===== src/rtl/lif_pkg.sv =====
// Shared types and helpers for the time-multiplexed LIF layer.
package lif_pkg;

  // Default membrane potential width and its container type
  localparam int unsigned POT_W = 8;
  typedef logic [POT_W-1:0] pot_t;

  // Default fixed-point scaling: an active input adds 1.0 = 1 << FRAC_BITS_DEF
  localparam int unsigned FRAC_BITS_DEF = 5;
  localparam int unsigned ONE = 32'd1 << FRAC_BITS_DEF;

  // Scheduler sweep states
  typedef enum logic [1:0] {
    S_IDLE   = 2'd0,
    S_CLEAR  = 2'd1,
    S_UPDATE = 2'd2,
    S_OUTPUT = 2'd3
  } state_e;

  // Width that holds pot * lambda_num without overflow
  function automatic int unsigned prod_width(input int unsigned w, input int unsigned lambda_num);
    return w + $clog2(lambda_num + 1);
  endfunction

  // Raw value of an input weight of 1.0 for a given fractional width
  function automatic int unsigned one_of(input int unsigned frac_bits);
    return 32'd1 << frac_bits;
  endfunction

endpackage


===== src/rtl/lif_update_unit.sv =====
// Combinational single-neuron LIF step: leak, integrate, saturate, threshold.
module lif_update_unit
  import lif_pkg::*;
#(
  parameter int unsigned W          = POT_W,
  parameter int unsigned FRAC_BITS  = FRAC_BITS_DEF,
  parameter int unsigned LAMBDA_NUM = 8,
  parameter int unsigned LAMBDA_DEN = 10,
  parameter int unsigned THRESH     = 40,
  parameter int unsigned RESET_VAL  = 0
) (
  input  logic [W-1:0] pot_in_i,
  input  logic         in_bit_i,
  output logic [W-1:0] pot_out_o,
  output logic         spike_o
);

  localparam int unsigned PW = prod_width(W, LAMBDA_NUM);
  localparam int unsigned SW = W + 1;

  logic [PW-1:0] prod_c;
  logic [W-1:0]  leak_c;
  logic [SW-1:0] sum_c;
  logic [W-1:0]  sat_c;

  // Leak is truncating; with LAMBDA_NUM <= LAMBDA_DEN it always fits in W bits
  always_comb begin
    prod_c    = PW'(pot_in_i) * PW'(LAMBDA_NUM);
    leak_c    = W'(prod_c / PW'(LAMBDA_DEN));
    sum_c     = SW'(leak_c) + (in_bit_i ? SW'(one_of(FRAC_BITS)) : SW'(0));
    sat_c     = sum_c[W] ? {W{1'b1}} : sum_c[W-1:0];
    spike_o   = (sat_c >= W'(THRESH));
    pot_out_o = spike_o ? W'(RESET_VAL) : sat_c;
  end

endmodule


===== src/rtl/lif_layer_scheduler.sv =====
// Sweeps N virtual LIF neurons through one shared update unit per timestep.
module lif_layer_scheduler
  import lif_pkg::*;
#(
  parameter int unsigned N          = 4,
  parameter int unsigned W          = POT_W,
  parameter int unsigned FRAC_BITS  = FRAC_BITS_DEF,
  parameter int unsigned LAMBDA_NUM = 8,
  parameter int unsigned LAMBDA_DEN = 10,
  parameter int unsigned THRESH     = 40,
  parameter int unsigned RESET_VAL  = 0
) (
  input  logic         clk,
  input  logic         rst_n,
  input  logic         in_valid,
  output logic         in_ready,
  input  logic [N-1:0] in_bits,
  output logic         out_valid,
  input  logic         out_ready,
  output logic [N-1:0] out_spikes,
  input  logic         clear,
  output logic         busy
);

  localparam int unsigned IW = (N > 1) ? $clog2(N) : 1;

  state_e        state_q;
  logic [IW-1:0] idx_q;
  logic [N-1:0]  bits_q;
  logic [N-1:0]  shadow_q;
  logic [N-1:0]  shadow_d;
  logic [N-1:0]  spikes_q;
  logic [W-1:0]  pot_q [N];

  logic [W-1:0]  upd_pot;
  logic          upd_spike;

  lif_update_unit #(
    .W          (W),
    .FRAC_BITS  (FRAC_BITS),
    .LAMBDA_NUM (LAMBDA_NUM),
    .LAMBDA_DEN (LAMBDA_DEN),
    .THRESH     (THRESH),
    .RESET_VAL  (RESET_VAL)
  ) u_update (
    .pot_in_i  (pot_q[idx_q]),
    .in_bit_i  (bits_q[idx_q]),
    .pot_out_o (upd_pot),
    .spike_o   (upd_spike)
  );

  // Shadow spike vector including the neuron being updated this cycle
  always_comb begin
    shadow_d        = shadow_q;
    shadow_d[idx_q] = upd_spike;
  end

  // FSM, index counter, potential array and output register
  always_ff @(posedge clk or negedge rst_n) begin
    if (!rst_n) begin
      state_q  <= S_IDLE;
      idx_q    <= '0;
      bits_q   <= '0;
      shadow_q <= '0;
      spikes_q <= '0;
      for (int i = 0; i < int'(N); i++) pot_q[i] <= W'(RESET_VAL);
    end else begin
      case (state_q)
        S_IDLE: begin
          if (clear) begin
            state_q <= S_CLEAR;
          end else if (in_valid) begin
            bits_q   <= in_bits;
            idx_q    <= '0;
            shadow_q <= '0;
            state_q  <= S_UPDATE;
          end
        end
        S_CLEAR: begin
          for (int i = 0; i < int'(N); i++) pot_q[i] <= W'(RESET_VAL);
          state_q <= S_IDLE;
        end
        S_UPDATE: begin
          pot_q[idx_q] <= upd_pot;
          shadow_q     <= shadow_d;
          if (idx_q == IW'(N - 1)) begin
            spikes_q <= shadow_d;
            state_q  <= S_OUTPUT;
          end else begin
            idx_q <= idx_q + IW'(1);
          end
        end
        S_OUTPUT: begin
          if (out_ready) state_q <= S_IDLE;
        end
        default: state_q <= S_IDLE;
      endcase
    end
  end

  // Handshake and status decode; in_ready drops the same cycle clear is seen
  assign in_ready   = rst_n && (state_q == S_IDLE) && !clear;
  assign out_valid  = (state_q == S_OUTPUT);
  assign out_spikes = spikes_q;
  assign busy       = (state_q != S_IDLE);

endmodule


===== config.mk =====
export PLATFORM = ihp-sg13g2
export DESIGN_NAME = lif_layer_scheduler
export DESIGN_NICKNAME = d
export VERILOG_FILES = /design/src/rtl/lif_pkg.sv /design/src/rtl/lif_update_unit.sv /design/src/rtl/lif_layer_scheduler.sv
export SDC_FILE = /design/constraint.sdc
export NUM_CORES = 1
export LEC_CHECK = 0
export ABC_AREA = 1
export BUFFER_PORTS_ARGS = -buffer_cell sg13g2_buf_2
export CAP_MARGIN = 5
export CORE_MARGIN = 17
export CORE_UTILIZATION = 44
export CTS_CLUSTER_DIAMETER = 50
export DETAILED_ROUTE_END_ITERATION = 16
export GPL_TIMING_DRIVEN = 0
export PLACE_DENSITY = 0.64
export SKIP_CTS_REPAIR_TIMING = 1
export SLEW_MARGIN = 20
export SYNTH_ARGS = -nofsm -noshare
export SYNTH_HDL_FRONTEND = slang
export SYNTH_SLANG_ARGS = --single-unit

===== constraint.sdc =====
create_clock -name clk -period 1.8 [get_ports clk]
set_input_delay 0.09 -clock clk [delete_from_list [all_inputs] [get_ports clk]]
set_output_delay 0.09 -clock clk [all_outputs]
set_load 0.02 [all_outputs]

# == Word level (Yosys, flattened, before mapping) ==
# Cells that the tools add are included.
# op_classes
addsub,2
n_mul,0
n_div,1
order_cmp,5
eq_ne,10
shifts,0
mux,27
n_bitwise,2
n_reduce_logical,14
# op_table
cell,n
32-bit one-hot mux with 2 select lines,1
8-bit 2-to-1 mux,5
32-bit bitwise mux,1
8-bit binary-select mux with 2-bit select,1
8-bit demux with 2-bit select,1
2-bit 2-to-1 mux,7
"11-bit by 4-bit divider with 12-bit output, second input constant",1
8-bit by 9-bit adder with 9-bit output,1
3-bit AND reduction,3
"8-bit by 6-bit greater-or-equal comparator with 1-bit output, second input constant",1
4-bit 2-to-1 mux,2
"2-bit inequality test, second input constant",4
2-bit one-hot mux with 4 select lines,1
4-bit one-hot mux with 2 select lines,1
"2-bit == test, second input constant",3
6-bit 2-to-1 mux,1
2-bit nonzero test,3
4-bit bitwise mux,1
1-bit logical AND,4
2-bit one-hot mux with 2 select lines,1
4-bit AND reduction,1
"3-bit greater-or-equal comparator, second input constant",1
"2-bit by 3-bit less-than comparator with 1-bit output, second input constant",1
"3-bit by 1-bit less-than comparator with 1-bit output, second input constant",1
other kinds (13),14
# word_totals
regBits,48
latch_bits,0
ramBits,0
mem_bits_ro,0
word_cells,70
memories,0

# == Logic depth before layout (Yosys ltp) ==
# Gate-level depths: netlist of run 1.
# depth
depth_word,11
ltp_mapped,23

# == Modules after synthesis ==
# From an unflattened synthesis of run 1, not the netlist that was laid out.
# unflattened
cells_unflattened,349
area_unflattened_um2,4729.5
# by_module_without_submodules
module,instances,cells_each,area_per_inst_um2,seq_area_each_um2
lif_layer_scheduler,1,263,3985.6,2302.5
lif_update_unit,1,86,743.9,0.0

# == Worst setup path before layout of run 1 ==
# OpenSTA, ideal clock, no wires.
# synth_timing
path_kind,reg2reg
from,register idx_q[0]
to,register pot_q[1] in the netlist's numbering
arrival_ns,1.546
setup_slack_ns,0.137
path_stages_with_launch,19
path_buffers,1
synth_period_minus_slack_ns,1.663
cell_sequence,dfrbpq_1 buf_8 nor2_2 nand2_2 nand2_1 nor2_1 nand3_1 nand2b_1 nand2_1 nand2_1 nand2_1 nand2_2 nand2_1 nand2_2 nand2_2 o21ai_1 and2_2 nand3_1 nand2_1
# synth_via
elab_chain_cells,11
word_cells_on_any_way,19
classes_between,add/sub (1); div (1); order compare (3); mux (12); bitwise (1); reduce/logical (1)
# synth_rtl
item,line_no,rtl
"start, declared",lif_layer_scheduler.sv:28,logic [IW-1:0] idx_q;
"start signal, assigned",lif_layer_scheduler.sv:90,idx_q <= idx_q + IW'(1);
2-bit NOT with 3-bit output (implied by the code),"lif_layer_scheduler.sv:46, lif_layer_scheduler.sv:84",
8-bit binary-select mux with 2-bit select,lif_layer_scheduler.sv:46,".pot_in_i (pot_q[idx_q]),"
8-bit 2-to-1 mux (implied by the code) (2 in series),lif_layer_scheduler.sv:46,
11-bit by 4-bit divider with 12-bit output,lif_update_unit.sv:29,leak_c = W'(prod_c / PW'(LAMBDA_DEN));
8-bit by 9-bit adder with 9-bit output,lif_update_unit.sv:30,sum_c = SW'(leak_c) + (in_bit_i ? SW'(one_of(FRAC_BITS)) : SW'(0));
8-bit 2-to-1 mux,lif_update_unit.sv:31,sat_c = sum_c[W] ? {W{1'b1}} : sum_c[W-1:0];
8-bit by 6-bit greater-or-equal comparator with 1-bit output,lif_update_unit.sv:32,spike_o = (sat_c >= W'(THRESH));
8-bit 2-to-1 mux,lif_update_unit.sv:33,pot_out_o = spike_o ? W'(RESET_VAL) : sat_c;
32-bit bitwise mux *,lif_layer_scheduler.sv:84,pot_q[idx_q] <= upd_pot;
32-bit one-hot mux with 2 select lines *,lif_layer_scheduler.sv:68,case (state_q)
"end signal, assigned by index",lif_layer_scheduler.sv:84,
"end, declared",lif_layer_scheduler.sv:33,logic [W-1:0] pot_q [N];
# Mark *: on every way between the ends. The rest lies on a longest branch, timed or not. The select of a mux whose other input is x is not followed.
# A chain may end at the register's enable or synchronous reset.

# == Final worst setup path of run 1 ==
# layout_timing
from,register idx_q[0]
to,register pot_q[9] in the netlist's numbering
# The elaborated chain is that of the path after synthesis.

==> results of run 1 <==
-- registers in the layout (all words and copies together), names as in the netlist --
register    cells
bits_q          4
pot_q          24
idx_q           2
state_q         2
shadow_q        3
out_spikes      4
-- path summary, 6_finish.rpt --
check                                      start                    end  slack, ps  depth (start not counted)
max                         idx_q[0]$_DFFE_PN0P_   pot_q[9]$_DFFE_PN0P_       -180                         22
min                                   in_bits[0]  bits_q[0]$_DFFE_PN0P_         60                          2
max reg2reg                 idx_q[0]$_DFFE_PN0P_   pot_q[9]$_DFFE_PN0P_       -180                         22
min reg2reg                pot_q[11]$_DFFE_PN0P_  pot_q[11]$_DFFE_PN0P_        290                          2
max in group asynchronous                  rst_n  bits_q[0]$_DFFE_PN0P_       1020                          4
min in group asynchronous                  rst_n   pot_q[4]$_DFFE_PN0P_        190                          2
-- metal layers --
metal   vias up  GRT usage  share of wire
Metal1     1074          -              -
Metal2      888      0.157           0.55
Metal3       38      0.112           0.43
Metal4        0          0          0.019
Metal5        -          0              0
-- cells by family after synthesis --
kind of cell / after synthesis / synth area share
buf+inv: 43 / 0.0730
mux: 4 / 0.0182
flops: 39 / 0.480
compound gates: 46 / 0.114
simple gates: 154 / 0.315
-- cells in the mapped netlist (all sizes together) --
| cell type | instances |
|---|---|
| dfrbpq | 39 |
| and2 | 1 |
| nor2 | 26 |
| nor2b | 3 |
| a221oi | 3 |
| nand2b | 2 |
| buf | 4 |
| a21oi | 9 |
| a21o | 1 |
| nand3 | 24 |
| and3 | 2 |
| inv | 39 |
| nand2 | 91 |
| mux2 | 4 |
| or2 | 1 |
| nand3b | 2 |
| a22oi | 3 |
| o21ai | 30 |
| nor3 | 2 |
-- final cells by class --
class                      instances  area, µm²  share of cell area
sequential                        39       1910               0.410
clock inverter                     1       5.44             0.00117
multi-input combinational        204       1830               0.393
inverter                          39        234              0.0501
clock buffer                       9        131              0.0280
buffer                             3       38.1             0.00816
timing repair buffer              52        515               0.110
-- per-stage QoR --
stage	hold slack, ps	util	std cells	setup TNS (ps)	setup slack [ps]
after global placement	280	0.480	301	-2990	-201
final	55.6	0.545	347	-2180	-179
after CTS	41.4	0.506	323	-12520	-589
after floorplan	187	-	286	0	137
after detailed placement	282	0.490	313	-11480	-542
after global routing	23.2	0.545	347	-6040	-360
==> out/qor.yml, run 1 <==
drtIter0Drc: 71
cp_common_cell: "nand2_2"
layout_setup_ws_ps: -179
period_share: 1.10
wl_metal3_um: 3380
vias: 2000
max_stage_delay_ps: 190
synth_seq_cells: 39
critical_path_class: "flip-flop to flip-flop"
design_area_mm2: 0.00467
core_mm2: 0.00858
synthTopCellsByArea: "dfrbpq_1, nand2_1, o21ai_1"
place_area_mm2: 0.00420
worst_pin_slew_ps: 413
path_delay_family: "simple AND/OR/NAND/NOR gates"
gp_congestion: 0.452
ant_nets: 0
hold_viol: 0
initial_core_util: 0.464
fin_worst_skew_ps: 9.54
syn_inst: 286
grt_util_all_layers: 0.0662
min_period_ps: 1980
cts_num_sinks: 39
cp_num_buf_inv: 4
die_y_um: 129
synth.cell_area_mm2: 0.00398
synth_cell_type_count: 26
io_buffers: 15
drcViolationCount: 0
yosysTopAreaCell: "dfrbpq_1"
cts.clk_slew.worst_paths_ps: 40
grt_pass1_wl_um: 11700
wl_per_cell_um: 22.4
area_growth_syn_to_layout_pct: 17.4
max_cap_viol_count: 0
status: "finished with violations"
nFillCells: 511
antenna_found_initial: 0
layout_common_cells: "nand2_1, dfrbpq_1, inv_1"
worstSkewPairLatency_ps: 230
clockBufferDepth: 2
cts_tree: "built"
crit_chain: "buf_8 -> buf_16 -> nor2_2 -> buf_8 -> nand2_2 -> o21ai_1 -> nor2_2 -> buf_1 -> a21oi_2 -> nand2_2 -> nand2_2 -> nand2_2 -> nand2_2 -> nand2_1 -> nand2_2 -> nand2_2 -> nand2_2 -> nand2_2 -> o21ai_1 -> and2_2 -> nand3_1 -> nand2_1"
finalMaxSlewViolations: 0
critPathArrivalTime_ps: 2080
cts_root_buf: "buf_4"
required_ps: 1910
final_common_cell: "nand2_1"
die-area_mm2: 0.0167
cp-start-kind: "flip-flop"
grt.overflow.total: 0
drv_fanout: 0
first_pass_iters: 4
synth_fp_nets: 295
metal4_length_um: 144
crit_fanout: 8
synth_seq_area_share: 0.480
critical_path.endpoint_type: "flip-flop"
layout-drive-gt1-share: 0.205
htree_num_levels: 3
fmax_mhz: 505
min_path_type: "input pin to flip-flop"
numCtsBuffers: 9
num_io_pins: 16
synth_top_area_frac: 0.480
tapCellCount: 0
setup_viol: 18
grt_max_degree: 9
layout.nets: 357
yosys_warnings: 1
rsz0062_at_grt: "yes"
maxSlewHeadroom: 0.835
crit_slowest_cell: "dfrbpq_2"
wl_um: 7780
dieWidth_um: 129
routed_via_density: 5.76
core.rowCount: 24
wl_metal2_um: 4260
num_antenna_cells: 0
violations: "setup timing"
grt_pass1_vias: 1902
hpwl_um: 5670
syn_area_per_cell_um2: 13.9
Power of run 1 is not shown: default switching activity piles up to over one toggle a cycle in this logic, so the estimate is an artifact.
==> inputs of run 2 (changes only) <==
--- a/config.mk
+++ b/config.mk
@@ -5,7 +5,6 @@
 export SDC_FILE = /design/constraint.sdc
 export NUM_CORES = 1
 export LEC_CHECK = 0
-export ABC_AREA = 1
 export BUFFER_PORTS_ARGS = -buffer_cell sg13g2_buf_2
 export CAP_MARGIN = 5
 export CORE_MARGIN = 17
==> constraint.sdc (replaced) <==
create_clock -name clk -period 2.4 [get_ports clk]
set_input_delay 0.12 -clock clk [delete_from_list [all_inputs] [get_ports clk]]
set_output_delay 0.12 -clock clk [all_outputs]
set_load 0.02 [all_outputs]
==> run 2 against run 1 <==
Effect of this change: the flow now finishes without violations; area after synthesis increased by 8.9%; via count increased by 4.9%; flip-flop and latch count unchanged; worst hold slack improved by 28 ps; critical path depth decreased by 12; core utilization decreased by 3.5 points; count of clock-buffer cells in the layout unchanged; final cell count decreased by 12%; final area increased by 1.9%; die area increased by 6.5%; register-to-register slack improved by 510 ps; highest routed layer unchanged.
==> out/qor.yml, run 2 <==
cts_tree: "built"
synth.cell_area_mm2: 0.00433
layoutNonFillerInstCount: 305
routed_via_density: 6.88
grt_pass1_vias: 2139
wl_metal2_um: 4510
p_int_w: 0.00199
layout_setup_ws_ps: 335
layout-drive-gt1-share: 0.128
critical_path.endpoint_type: "flip-flop"
preCtsSetupSlack_ps: 338
critPathLaunch: "idx_q[1]$_DFFE_PN0P_"
crit_chain: "buf_8 -> buf_8 -> buf_1 -> mux4_1 -> buf_4 -> buf_1 -> nand2b_1 -> a221oi_1 -> nor2b_1 -> a221oi_1"
fin_setup_tns_ps: 0
numCtsBuffers: 9
synthSimpleGateAreaFrac: 0.233
synth_top_area_frac: 0.441
grt_max_degree: 9
antenna_found_initial: 0
drtIter0Drc: 171
gp_congestion: 0.455
synthXorXnorAreaFrac: 0.00335
critPathArrivalTime_ps: 2150
min_path_type: "input pin to flip-flop"
worst_pin_slew_ps: 397
max_cap_viol_count: 0
required_ps: 2490
maxSlewHeadroom: 0.842
synth-compound-area-share: 0.156
initial_core_util: 0.464
max_stage_delay_ps: 380
whs_ps: 83.7
grt_pass1_wl_um: 13500
critical_path_class: "flip-flop to flip-flop"
worstSkewPairLatency_ps: 230
hpwl_um: 6290
dieWidth_um: 133
period_share: 0.860
r2r-start: "idx_q[1]$_DFFE_PN0P_"
wl_um: 8580
synth_seq_area_share: 0.441
crit_slowest_cell: "mux4_1"
largest_register_ff_count: 24
swShare: 0.344
synthTopCellsByArea: "dfrbpq_1, mux4_1, mux2_1"
p_per_area_mw_per_mm2: 638
clockBufferDepth: 2
synth_cell_type_count: 29
cts_root_buf: "buf_4"
p_leak_nw: 305
final_common_cell: "dfrbpq_1"
min_period_ps: 2060
place_inst: 295
drv_fanout: 0
vdd_drop_max_uv: 6370
io_buffers: 15
core.rowCount: 25
netlist_top_cells_count: "dfrbpq_1, nand2_1, o21ai_1"
fin_worst_skew_ps: 5.45
synth_seq_cells: 39
syn_inst: 259
power.clock.fraction: 0.095
tapCellCount: 0
crit_fanout: 8
p_sw_w: 0.00105
syn_area_per_cell_um2: 16.7
drcViolationCount: 0
synth_comb_area_leader: "simple AND/OR/NAND/NOR gates"
status: "complete, no violations"
wl_metal3_um: 3760
finalMaxSlewViolations: 0
p_seq_frac: 0.418
die_y_um: 133
yosys.cell_count.top_type: "dfrbpq_1"
vias: 2097
layout.nets: 315
power_frac_comb: 0.487
regMostFlops: "pot_q"
htree_num_levels: 3
fmax_mhz: 484
die-area_mm2: 0.0178
ant_nets: 0
cts_num_sinks: 39
cts.clk_slew.worst_paths_ps: 40
num_io_pins: 16
rsz0062_at_grt: "no"
num_antenna_cells: 0
area_growth_syn_to_layout_pct: 9.79
setup_viol: 0
hold_viol: 0
yosysTopAreaCell: "dfrbpq_1"
wl_per_cell_um: 28.1
synth_fp_nets: 268
cp-start-kind: "flip-flop"
metal4_length_um: 312
hp-start: "in_bits[2]"
yosys_warnings: 1
core_mm2: 0.00934
grt.overflow.total: 0
layout_common_cells: "dfrbpq_1, buf_1, nand2_1, o21ai_1, nor2_1"
synth.area.mux_share: 0.112
grt_util_all_layers: 0.0691
first_pass_iters: 4
ys.flop_type: "dfrbpq_1"
[run 2: cell count changes after synthesis, sizes merged, moves of 10 or more]
cell   delta
nand3    -13
nand2    -69
a21o     +13
nor2b    +10
inv      -30
and2     +13
buf      +12
[run 2: through the flow]
stage | power, W | utilization | instance area [µm²]
floorplan | 0.00236 | - | 4330
global placement | 0.00267 | 0.478 | 4470
detailed placement | 0.00274 | 0.495 | 4620
CTS | 0.00303 | 0.509 | 4760
global route | 0.00323 | 0.509 | 4760
finish | 0.00304 | 0.509 | 4760
[run 2: critical path, delay by kind of cell, from the launching register on]
kind | cells | cell delay (ps)
buf+inv | 5 | 640
mux | 1 | 380
flops | 1 | 190
compound gates | 2 | 420
simple gates | 2 | 290
[run 2: path summary, 6_finish.rpt]
kind	slack [ps]	endpoint	depth (start not counted)
worst max-delay path	340	pot_q[2]$_DFFE_PN0P_	10
worst min-delay path	80	bits_q[2]$_DFFE_PN0P_	2
worst max register to register	340	pot_q[2]$_DFFE_PN0P_	10
worst min register to register	290	pot_q[12]$_DFFE_PN0P_	2
max in group asynchronous	1810	pot_q[21]$_DFFE_PN0P_	3
min in group asynchronous	230	shadow_q[1]$_DFFE_PN0P_	2
[run 2: cells by family after synthesis]
family                    after synthesis
AOI/OAI and AO/OA                      61
and+or+nand+nor                       114
muxes                                  19
buffers and inverters                  25
xor gates and xnor gates                1
DFF                                    39
[run 2: metal layers]
metal   vias to the layer above  share of wire  global-route usage
Metal2                      970           0.53               0.174
Metal5                        -              0                   0
Metal4                        0          0.036             0.00238
Metal1                     1053              -                   -
Metal3                       74           0.44               0.108
[run 2: final cells by class]
class / instances / area, µm²
multi-input combinational: 195 / 2180
clock inverter: 1 / 5.44
timing repair buffer: 36 / 288
sequential: 39 / 1910
fill: 560 / 4580
buffer: 16 / 189
clock buffer: 9 / 131
inverter: 9 / 50.8
[run 2: power by group through the flow]
stage / clock network (W) / logic, W / registers [W]
global route: 0.000321 / 0.00162 / 0.00129
CTS: 0.000298 / 0.00147 / 0.00127
finish: 0.000288 / 0.00148 / 0.00127
floorplan: 0 / 0.00108 / 0.00127
detailed placement: 0 / 0.00146 / 0.00128
global placement: 0 / 0.00139 / 0.00128
No activity file was read; power rests on OpenSTA's default activity.
